==> src/rtl/fib_gals_sender_if.sv <==
// fib_gals_sender_if: generator-side and consumer-side signals of the producer sender stage
// Signals:
//   f_valid, f_out  generator word valid / word             (into sender)
//   f_en            generator enable                        (out of sender)
//   req, data_out   4-phase request and offered word        (out of sender)
//   ack_in          consumer acknowledge, asynchronous      (into sender)
//   fifo_count      current FIFO occupancy                  (out of sender)
// Modports: master = the sender, slave = generator/consumer side.
interface fib_gals_sender_if #(
    parameter int WIDTH = 16,
    parameter int DEPTH = 4
);
    logic                     f_valid;
    logic [WIDTH-1:0]         f_out;
    logic                     f_en;
    logic                     req;
    logic                     ack_in;
    logic [WIDTH-1:0]         data_out;
    logic [$clog2(DEPTH):0]   fifo_count;
    modport master (
        input  f_valid, f_out, ack_in,
        output f_en, req, data_out, fifo_count
    );
    modport slave (
        output f_valid, f_out, ack_in,
        input  f_en, req, data_out, fifo_count
    );
endinterface

==> src/rtl/fib_gals_sender.sv <==
// fib_gals_sender: producer-domain FIFO and 4-phase req/ack sender behind the fibonacci generator
// Ports:
//   clock_1  producer clock, rising edge
//   reset    asynchronous, active-high
//   bus      fib_gals_sender_if.master: f_valid/f_out in, f_en out, req/data_out out,
//            ack_in in (asynchronous), fifo_count out
module fib_gals_sender #(
    parameter int WIDTH = 16,
    parameter int DEPTH = 4
) (
    input logic clock_1,
    input logic reset,
    fib_gals_sender_if.master bus
);
    localparam int AW = $clog2(DEPTH);
    // one word can still be in flight from the generator, so stop two short of full
    localparam logic [AW:0] EN_MAX = (AW+1)'(DEPTH - 2);
    localparam logic [1:0] IDLE = 2'd0, REQ = 2'd1, REL = 2'd2;
    logic [WIDTH-1:0] mem [DEPTH];
    logic [AW-1:0] wr_ptr, rd_ptr;
    logic [AW:0] count;
    logic [1:0] state;
    logic [WIDTH-1:0] data_out;
    logic req, drop_next, ack_m, ack_s, push, pop;
    assign push = bus.f_valid && !drop_next;
    // REL launches the next word directly once ack has returned low, saving an IDLE cycle
    assign pop = (state == IDLE || state == REL) && !ack_s && count != '0;
    assign bus.f_en = count <= EN_MAX;
    assign bus.req = req;
    assign bus.data_out = data_out;
    assign bus.fifo_count = count;
    always_ff @(posedge clock_1) begin
        if (push) mem[wr_ptr] <= bus.f_out;
    end
    always_ff @(posedge clock_1 or posedge reset) begin
        if (reset) begin
            ack_m     <= 1'b0;
            ack_s     <= 1'b0;
            drop_next <= 1'b0;
            wr_ptr    <= '0;
            rd_ptr    <= '0;
            count     <= '0;
            state     <= IDLE;
            req       <= 1'b0;
            data_out  <= '0;
        end else begin
            ack_m  <= bus.ack_in;
            ack_s  <= ack_m;
            // tracks the generator's pause flag: its first word after a pause is a replay
            drop_next <= !bus.f_en || (drop_next && !bus.f_valid);
            wr_ptr <= wr_ptr + AW'(push);
            rd_ptr <= rd_ptr + AW'(pop);
            count  <= count + (AW+1)'(push) - (AW+1)'(pop);
            if (pop) begin
                data_out <= mem[rd_ptr];
                req      <= 1'b1;
                state    <= REQ;
            end else if (state == REQ && ack_s) begin
                req   <= 1'b0;
                state <= REL;
            end else if (state != REQ && !ack_s) begin
                state <= IDLE;
            end
        end
    end
endmodule

==> src/flat_wrapper.sv <==
// flat-port wrapper written by rule: the top's interface ports become plain ports
module fib_gals_sender_flat 
#(
    parameter int WIDTH = 16,
    parameter int DEPTH = 4
)
  (clock_1, reset, bus_f_valid, bus_f_out, bus_ack_in, bus_f_en, bus_req, bus_data_out, bus_fifo_count);
  fib_gals_sender_if #(.WIDTH(WIDTH), .DEPTH(DEPTH)) bus_i ();
  input logic clock_1;
  input logic reset;
  input wire logic [$bits(bus_i.f_valid)-1:0] bus_f_valid;
  input wire logic [$bits(bus_i.f_out)-1:0] bus_f_out;
  input wire logic [$bits(bus_i.ack_in)-1:0] bus_ack_in;
  output wire logic [$bits(bus_i.f_en)-1:0] bus_f_en;
  output wire logic [$bits(bus_i.req)-1:0] bus_req;
  output wire logic [$bits(bus_i.data_out)-1:0] bus_data_out;
  output wire logic [$bits(bus_i.fifo_count)-1:0] bus_fifo_count;
  assign bus_i.f_valid = bus_f_valid;
  assign bus_i.f_out = bus_f_out;
  assign bus_i.ack_in = bus_ack_in;
  assign bus_f_en = bus_i.f_en;
  assign bus_req = bus_i.req;
  assign bus_data_out = bus_i.data_out;
  assign bus_fifo_count = bus_i.fifo_count;
  fib_gals_sender #(.WIDTH(WIDTH), .DEPTH(DEPTH)) u_core (.clock_1(clock_1), .reset(reset), .bus(bus_i));
endmodule
==> config.mk <==
export PLATFORM = asap7
export DESIGN_NAME = fib_gals_sender_flat
export DESIGN_NICKNAME = d
export VERILOG_FILES = /design/src/rtl/fib_gals_sender_if.sv /design/src/rtl/fib_gals_sender.sv /design/src/flat_wrapper.sv
export SDC_FILE = /design/constraint.sdc
export NUM_CORES = 1
export LEC_CHECK = 0
export BUFFER_PORTS_ARGS = -buffer_cell BUFx2_ASAP7_75t_R
export CAP_MARGIN = 20
export CORE_MARGIN = 2.5
export CORE_UTILIZATION = 54
export CORNER = WC
export CTS_CLUSTER_SIZE = 40
export DETAILED_ROUTE_END_ITERATION = 16
export GPL_TIMING_DRIVEN = 0
export PLACE_DENSITY = 0.75
export SYNTH_ARGS = -nofsm -noshare
export SYNTH_HDL_FRONTEND = slang
export SYNTH_SLANG_ARGS = --single-unit
==> constraint.sdc <==
# times in ps, capacitances in fF
create_clock -name clock_1 -period 410 [get_ports clock_1]
set_clock_uncertainty 10 [all_clocks]
set_input_delay 41 -clock clock_1 [delete_from_list [all_inputs] [get_ports clock_1]]
set_output_delay 41 -clock clock_1 [all_outputs]
set_load 5 [all_outputs]
* After elaboration in Yosys (flattened, before gate mapping)
Memory sizes are Yosys's and may differ from the RTL's. A register that Yosys moved wholly into a read port is not among the register bits.
Index checks and enable logic that the tools add are counted.
** Word-level totals
- Bits in latches :: 0
- Output and inout bits :: 21
- RAM bits :: 64
- Flip-flop bits (word level) :: 13
- Memories :: 1
- ROM bits :: 0
- Bits of input ports :: 20
- Logic and storage cells :: 40
** Operators by class
- Bitwise gates (word level) :: 0
- $mul :: 0
- Mux-type cells :: 7
- $lt $le $gt $ge :: 1
- Div/mod/pow operators :: 0
- Equal/unequal tests :: 3
- Shift operators :: 0
- Reductions and logical operators :: 16
- Add/subtract/negate cells :: 4
** Memory list
- u_core.mem :: words 4, width 16, rd ports 1, clocked after memory_dff 1, write ports 1, line fib_gals_sender.sv:19 : logic [WIDTH-1:0] mem [DEPTH];
** Operators with widths (count)
- logical AND 1 bit :: 6
- 2-to-1 mux 2 bit :: 3
- nonzero test 3 bit :: 2
- adder 2 x 1 -> 2 bit :: 2
- zero test 1 bit :: 4
- 2-to-1 mux 1 bit :: 4
- adder 3 x 1 -> 3 bit :: 1
- less-or-equal comparator 3 x 2 -> 1 bit, second input constant :: 1
- subtractor 3 x 1 -> 3 bit :: 1
- equality test 2 x 1 -> 1 bit, second input constant :: 1
- equality test 2 bit, second input constant :: 1
- zero test 2 bit :: 1
- logical OR 1 bit :: 2
- != test 2 x 1 -> 1 bit, second input constant :: 1
- nonzero test 2 bit :: 1

* Longest topological paths before layout
Gate-level depths: netlist of run 1.
- Depth in word-level cells :: 5
- Depth in mapped cells :: 7
- Mapped depth without buffers :: 7

* Worst setup path after synthesis of run 1
OpenSTA, ideal clock, no wires.
- Path type :: reg2reg
- From :: register u_core.count[1], in the netlist u_core.bus.fifo_count[1]
- To :: register u_core.count[2], in the netlist u_core.bus.fifo_count[2]
- Arrival :: 397.9 ps
- Required time :: 365.5 ps
- Stages on the path, launching flop included :: 8
- Buffers on the path :: 0
- Clock period less this slack :: 442.3 ps
- Library setup time :: 34.5 ps
- Slack :: -32.3 ps
- Cell sequence :: DFFASRHQNx1 > AND2x4 > OR3x1 > AND2x2 > NOR2x1 > FAx1 > XNOR2x2 > XNOR2x2
** On the way
- Longest elaborated chain between the ends :: 3
- Elaborated cells between the ends (all ways) :: 4
- Those cells by class :: add/sub (2); reduce/logical (2)
** RTL lines
- start: declaration :: line fib_gals_sender.sv:21 : logic [AW:0] count;
- start signal: assignment :: line fib_gals_sender.sv:53 : count <= count + (AW+1)'(push) - (AW+1)'(pop);
- branches (longest 2 deep; another with adder 3 x 1 -> 3 bit)
- subtractor 3 x 1 -> 3 bit (*) :: line fib_gals_sender.sv:53
Every way passes the cells marked *.
A chain may end at the register's enable or synchronous reset.

* Worst setup path in the final report of run 1
Ends and elaborated chain as after synthesis.

==> results.md, run 1 <==
- GR Util M3: 12.2%
- CP top delay family: flip-flops
- CTS Root Cell: BUFx2
- Clock Path Buffers: 2
- Synth top area share: 31.1%
- Slowest Stage Delay on Critical Path: 118 ps
- Via count: 4182
- Area taken by multi-input logic gates: 24.9 um2
- Setup slack, reg-to-reg: -7 ps
- Crit start category: flip-flop
- Flip-flop and latch count after synthesis: 93
- DIE AREA: 242 um2
- Starting DRT DRC Count: 56
- Net Sw Frac: 33.7%
- Starting density of the core: 55.9%
- CP required: 488 ps
- Combinational power share: 47.5%
- Finished Cell Area: 74.2 um2
- Yosys cell types: 26
- Outcome: complete, but fails checks
- I/O Buffers: 40
- Psw: 0.000387 W
- Die W: 15.5 um
- GRT Residual Overflow: 0
- Failing checks: setup timing
- Seq/Total Area, Yosys: 49.4%
- Synth Area per Inst: 0.139 um2
- HP Start: bus_ack_in
- Final WS setup: -6.99 ps
- GRT M2 Usage: 13.8%
- I/O pin count: 41
- Drt drc: 0
- Crit-path cells: AND2x4 -> OR3x1 -> BUFx2 -> FAx1 -> XNOR2x2 -> XNOR2x2
- Worst Hold Depth: 5
- Pin count of the biggest net entering global routing: 22
- Slowest-stage cell, CP: DFFASRHQNx1
- Slew @ Worst Pin: 120 ps
- Seq pwr share: 40.6%
- Largest cells by area after synthesis: DFFHQNx1 31%, DFFASRHQNx1 18%, NAND2x1 9.3%
- Vias in the first global route: 3812
- Maxcap violations: 0
- Share of layout cells above drive strength 1: 43.0%
- Fin. max-slew vios: 0
- RSZ-0062 raised after global routing: yes
- Pint: 0.000762 W
- Worst Setup End Kind: flip-flop
- YS warnings: 1
- Clock Latency Late Sink: 105 ps
- Worst R2R Path Depth: 6
- Cell repeated most along the worst path: XNOR2x2
- Most used routing layer: M2
- Worst vdd ir: 8030 uV
- Pwr Total: 0.00115 W
- GRT Total Usage: 6.20%
- CTS tree: done
- Clock Sinks: 93
- CP max FO: 3
- Rows: 38
- Post-layout minimum cycle time: 417 ps
- Worst Path Arrival: 495 ps
- Post-synth ARST share: 31.2%
- Fin cells: 664
- R2R Path End: u_core.bus.fifo_count[2]
- Post-Syn Area: 60.1 um2
- RR Startpoint: u_core.bus.fifo_count[1]
- Power per Cell Area: 15500 nW/um2
- FMAX: 2400 MHz
- Cells after synthesis: 432
- DR pass1 iterations: 4
- WHS: 18.1 ps
- CTS Buf Count: 9
- Clock-pin slew on the worst setup and hold paths: 67 ps
- Crit share post-route: 102%
- Worst path bufs/invs: 1
- First-pass GRT wire length: 1920 um
- Setup-failing EPs final: 1
- Die height: 15.5 um
- Core Area: 107 um2
- Worst Hold Class: input pin to flip-flop
- DR WL/cell: 1.89 um
- # placed instances: 577
- Post-synth top area cell: DFFHQNx1
- Routed wire length: 1260 um
- CTS H-Tree Depth: 3
- Layout Utilization: 69.0%
- Main synth FF type: DFFHQNx1
- Share of power burned in the clock network: 11.9%
- Filler Cell Count: 596
- Crit Path Category: flip-flop to flip-flop
- HPWL Detailed: 833 um
- M4 usage: 2.66%
- Leak Pwr: 780 nW
- Antenna-violating nets left: 0
- Placed Area: 66.7 um2
- NumNets Final: 604
- Slew margin rel.: 62.4%
- Final Hold Vio Count: 0
- Seq. cell area: 29.7 um2
- Drt via density: 6.30
- Hold Path Sink: u_core.ack_m
- Routability Congestion: 0.566
- Most frequent cells after synthesis: 64 x DFFHQNx1, 64 x NAND2x1, 56 x INVx1, 49 x OA21x2, 35 x AO21x1
- Ant diodes: 0
- Synth-to-Final Area Change: 23.5%
tightest hold or removal path: stages:
cell and delay [ps]:
BUFx2 23, BUFx2 26, BUFx2 26, BUFx2 26
BUFx2 27
power by group through the flow:
| stage | registers [W] | clock network (W) | logic, W |
|---|---|---|---|
| floorplan | 0.000473 | 0 | 0.000439 |
| finish | 0.000467 | 0.000137 | 0.000547 |
| detailed placement | 0.000481 | 0 | 0.000512 |
| global placement | 0.000479 | 0 | 0.000506 |
| CTS | 0.000468 | 0.000138 | 0.000537 |
| global route | 0.000474 | 0.000144 | 0.000573 |
layout by cell type (no fill, tap or decap), types with 3 or more instances in the layout:
cell	n
BUFx2	127
DFFHQNx1	64
XNOR2x2	4
NAND2x1	64
INVx2	5
OA211x2	32
OA21x2	49
XOR2x2	3
TIEHIx1	29
BUFx12f	4
INVx1	55
OR3x1	19
AO21x1	35
DFFASRHQNx1	29
BUFx6f	8
BUFx3	9
NOR2x1	34
OAI21x1	3
registers in the layout (all words and copies together), names as in the netlist, 2 cells and up:
signal	flops
u_core.rd_ptr	2
u_core.wr_ptr	2
u_core.bus.data_out	16
u_core.state	2
u_core.bus.fifo_count	3
u_core.mem	64
per-layer routing:
metal / wire [um] / share of wire (%)
M6: 0 / 0
M7: 0 / 0
M2: 497 / 40
M5: 35 / 2.8
M3: 596 / 47
M4: 129 / 10
cells by family after synthesis:
| group | count (synthesis) | synth area share (%) |
|---|---|---|
| fa+ha+maj | 1 | 0.340 |
| simple gates | 125 | 18.6 |
| xor+xnor | 7 | 1.87 |
| buf+inv | 84 | 9.13 |
| other cells | 1 | 0.0728 |
| flops | 93 | 49.4 |
| compound gates | 121 | 20.6 |
timing repair:
action,CTS,global route
gates resized for setup,7,2
hold endpoints to repair,98,55
endpoints found under the setup margin,3,7
setup buffers,8,2
hold buffers,46,15
pin swaps,2,0
how the worst max path moves through the flow:
stage          slack (ps)  cells after the start                  endpoint                      from
6_report               -7                      6  u_core.bus.fifo_count[2]  u_core.bus.fifo_count[1]
5_1_grt               -16                      7  u_core.bus.fifo_count[2]  u_core.bus.fifo_count[0]
4_1_cts                -6                      7  u_core.bus.fifo_count[2]  u_core.bus.fifo_count[0]
3_5_place_dp          -51                      7  u_core.bus.fifo_count[2]           u_core.state[0]
3_3_place_gp          -48                      7  u_core.bus.fifo_count[2]              u_core.ack_s
2_1_floorplan         -32                      7  u_core.bus.fifo_count[2]  u_core.bus.fifo_count[1]
stage by stage:
stage	setup TNS, ps	setup slack [ps]
after global placement	-56.6	-47.8
after detailed placement	-61.0	-50.9
after global routing	-27.7	-16.2
after floorplan	-32.3	-32.3
final	-6.99	-6.99
after CTS	-6.14	-6.14
area by class of cell:
cell class | instances | area share (%)
Clock inverter | 2 | 0.157
Tie cell | 29 | 1.71
Buffer | 26 | 4.03
Multi-Input combinational cell | 254 | 33.5
Inverter | 58 | 3.48
Timing Repair Buffer | 112 | 11.6
Tap cell | 76 | 2.99
Sequential cell | 93 | 40.0
Clock buffer | 14 | 2.54
Power figures use the tool's default switching activity.
==> inputs of run 2 (changes only) <==
--- a/config.mk
+++ b/config.mk
@@ -5,15 +5,15 @@
 export SDC_FILE = /design/constraint.sdc
 export NUM_CORES = 1
 export LEC_CHECK = 0
-export BUFFER_PORTS_ARGS = -buffer_cell BUFx2_ASAP7_75t_R
 export CAP_MARGIN = 20
 export CORE_MARGIN = 2.5
-export CORE_UTILIZATION = 54
+export CORE_UTILIZATION = 55
 export CORNER = WC
 export CTS_CLUSTER_SIZE = 40
 export DETAILED_ROUTE_END_ITERATION = 16
+export DONT_BUFFER_PORTS = 1
 export GPL_TIMING_DRIVEN = 0
-export PLACE_DENSITY = 0.75
+export PLACE_DENSITY = 0.73
 export SYNTH_ARGS = -nofsm -noshare
 export SYNTH_HDL_FRONTEND = slang
 export SYNTH_SLANG_ARGS = --single-unit
==> run 2 against run 1 <==
  * The run still ends with setup timing unresolved
  * Global-route usage rose by 0.061 points
  * Register-to-register slack got worse by 6 ps
  * Core utilization rose by 1.5 points
  * Non-clock buffer count fell by 7
  * Setup slack got worse by 5.5 ps
  * Clock power fell by 13%
  * Sequential power barely moved
  * Wire length rose by 0.79%
  * Hold slack improved by 5.6 ps
  * Cell count fell by 1.4%
  * Clock-buffer cell count did not move
  * Critical path type unchanged
  * Largest cell class unchanged
==> results.md, run 2 (synthesis results as in run 1) <==
- Failing checks: setup timing
- Leak Pwr: 758 nW
- NumNets Final: 597
- Starting DRT DRC Count: 55
- Drt drc: 0
- WHS: 23.7 ps
- Routed wire length: 1270 um
- Core Area: 104 um2
- Post-Place Worst Slack: -52.0 ps
- CP max FO: 2
- Top reg by flops: u_core.mem
- DR WL/cell: 1.94 um
- Final WS setup: -12.5 ps
- Rows: 37
- Setup-failing EPs final: 1
- Crit share post-route: 103%
- Outcome: complete, but fails checks
- Die height: 15.5 um
- Post-layout minimum cycle time: 423 ps
- DR pass1 iterations: 4
- I/O pin count: 41
- Via count: 4303
- Worst Hold Depth: 5
- Share of layout cells above drive strength 1: 42.3%
- CTS Buf Count: 9
- Slew margin rel.: 60.8%
- Worst Path Arrival: 489 ps
- Worst R2R Path Depth: 7
- Drt via density: 6.57
- Final Hold Vio Count: 0
- Antenna-violating nets left: 0
- Pwr Total: 0.00112 W
- Setup slack, reg-to-reg: -13 ps
- RSZ-0062 raised after global routing: yes
- Synth-to-Final Area Change: 21.6%
- Vias in the first global route: 3725
- Max reg flops: 64
- DIE AREA: 239 um2
- Crit Path Category: flip-flop to flip-flop
- Fin. max-slew vios: 0
- Clock Path Buffers: 2
- Crit start category: flip-flop
- Clock-pin slew on the worst setup and hold paths: 65 ps
- Filler Cell Count: 552
- CTS H-Tree Depth: 3
- CP required: 477 ps
- First-pass GRT wire length: 1920 um
- FMAX: 2370 MHz
- Maxcap violations: 0
- Ant diodes: 0
- Most common cell after layout, fill and taps aside: BUFx2
- Starting density of the core: 58.0%
- Clock Latency Late Sink: 103 ps
- Final setup TNS: -12.5 ps
- Worst Setup End Kind: flip-flop
- CTS tree: done
- GRT Total Usage: 6.27%
- Pin count of the biggest net entering global routing: 21
- Routability Congestion: 0.561
- Slew @ Worst Pin: 125 ps
- CTS Root Cell: BUFx2
- Clock Sinks: 93
- Power per Cell Area: 15300 nW/um2
- Worst Hold Class: input pin to flip-flop
- I/O Buffers: 0
- Most frequent cells in the layout: 120 x BUFx2, 64 x NAND2x1, 64 x DFFHQNx1
- Die W: 15.5 um
- Worst vdd ir: 5750 uV
- HPWL Detailed: 821 um
- GRT Residual Overflow: 0
-- run 2: cell type report --
| cell class | instances | area [um2] | share of cell area [%] |
|---|---|---|---|
| buffer | 26 | 2.92 | 3.99 |
| clock buffer | 14 | 1.53 | 2.10 |
| sequential | 93 | 29.7 | 40.6 |
| inverter | 58 | 2.58 | 3.53 |
| tap | 74 | 2.16 | 2.95 |
| clock inverter | 2 | 0.146 | 0.200 |
| timing repair buffer | 105 | 7.89 | 10.8 |
| multi-input combinational | 254 | 24.9 | 34.1 |
| tie | 29 | 1.27 | 1.74 |
-- run 2: per-stage QoR --
stage	utilization, %	instances	cell area, um2
final	70.5	655	73.0
after global routing	70.5	655	73.0
after CTS	69.3	638	71.8
after detailed placement	61.5	535	63.7
after global placement	61.3	534	63.5
after floorplan	-	460	61.3
-- run 2: routing by layer --
| layer | global-route usage [%] | routed length (um) | part of all wire, % | vias to the layer above |
|---|---|---|---|---|
| M1 | - | - | - | 1648 |
| M2 | 14.8 | 499 | 39 | 2347 |
| M3 | 11.8 | 584 | 46 | 263 |
| M4 | 1.57 | 141 | 11 | 45 |
| M5 | 2.30 | 43 | 3.4 | 0 |
| M6 | 0 | 0 | 0 | 0 |
| M7 | 0 | 0 | 0 | - |
-- run 2: final timing paths --
path	startpoint	to
max in group asynchronous	reset	u_core.bus.data_out[13]
setup reg to reg	u_core.bus.fifo_count[0]	u_core.bus.fifo_count[2]
hold / removal	bus_ack_in	u_core.ack_m
hold reg to reg	u_core.ack_m	u_core.ack_s
min in group asynchronous	reset	u_core.bus.data_out[14]
setup / recovery	u_core.bus.fifo_count[0]	u_core.bus.fifo_count[2]
-- run 2: critical path: stages, from the launching register on --
cell and delay [ps]:
DFFASRHQNx1 112, INVx2 39, OR3x1 35, AND2x2 35, NOR2x1 20, FAx1 38, XNOR2x2 63, XNOR2x2 43
-- run 2: where the power goes --
| group | internal [W] | leakage (nW) | switching [W] | total [W] |
|---|---|---|---|---|
| Sequential | 0.000393 | 281 | 0.0000719 | 0.000465 |
| Combinational | 0.000292 | 449 | 0.000244 | 0.000536 |
| Clock | 0.0000514 | 27.6 | 0.0000675 | 0.000119 |
| Total | 0.000736 | 758 | 0.000383 | 0.00112 |
-- run 2: what timing repair did --
item / in CTS / in global routing
pin swaps: 1 / 2
hold endpoints to repair: 99 / 23
gates cloned: 0 / 0
endpoints found under the setup margin: 2 / 6
hold buffers: 81 / 14
gates resized for setup: 1 / 2
setup buffers: 6 / 3
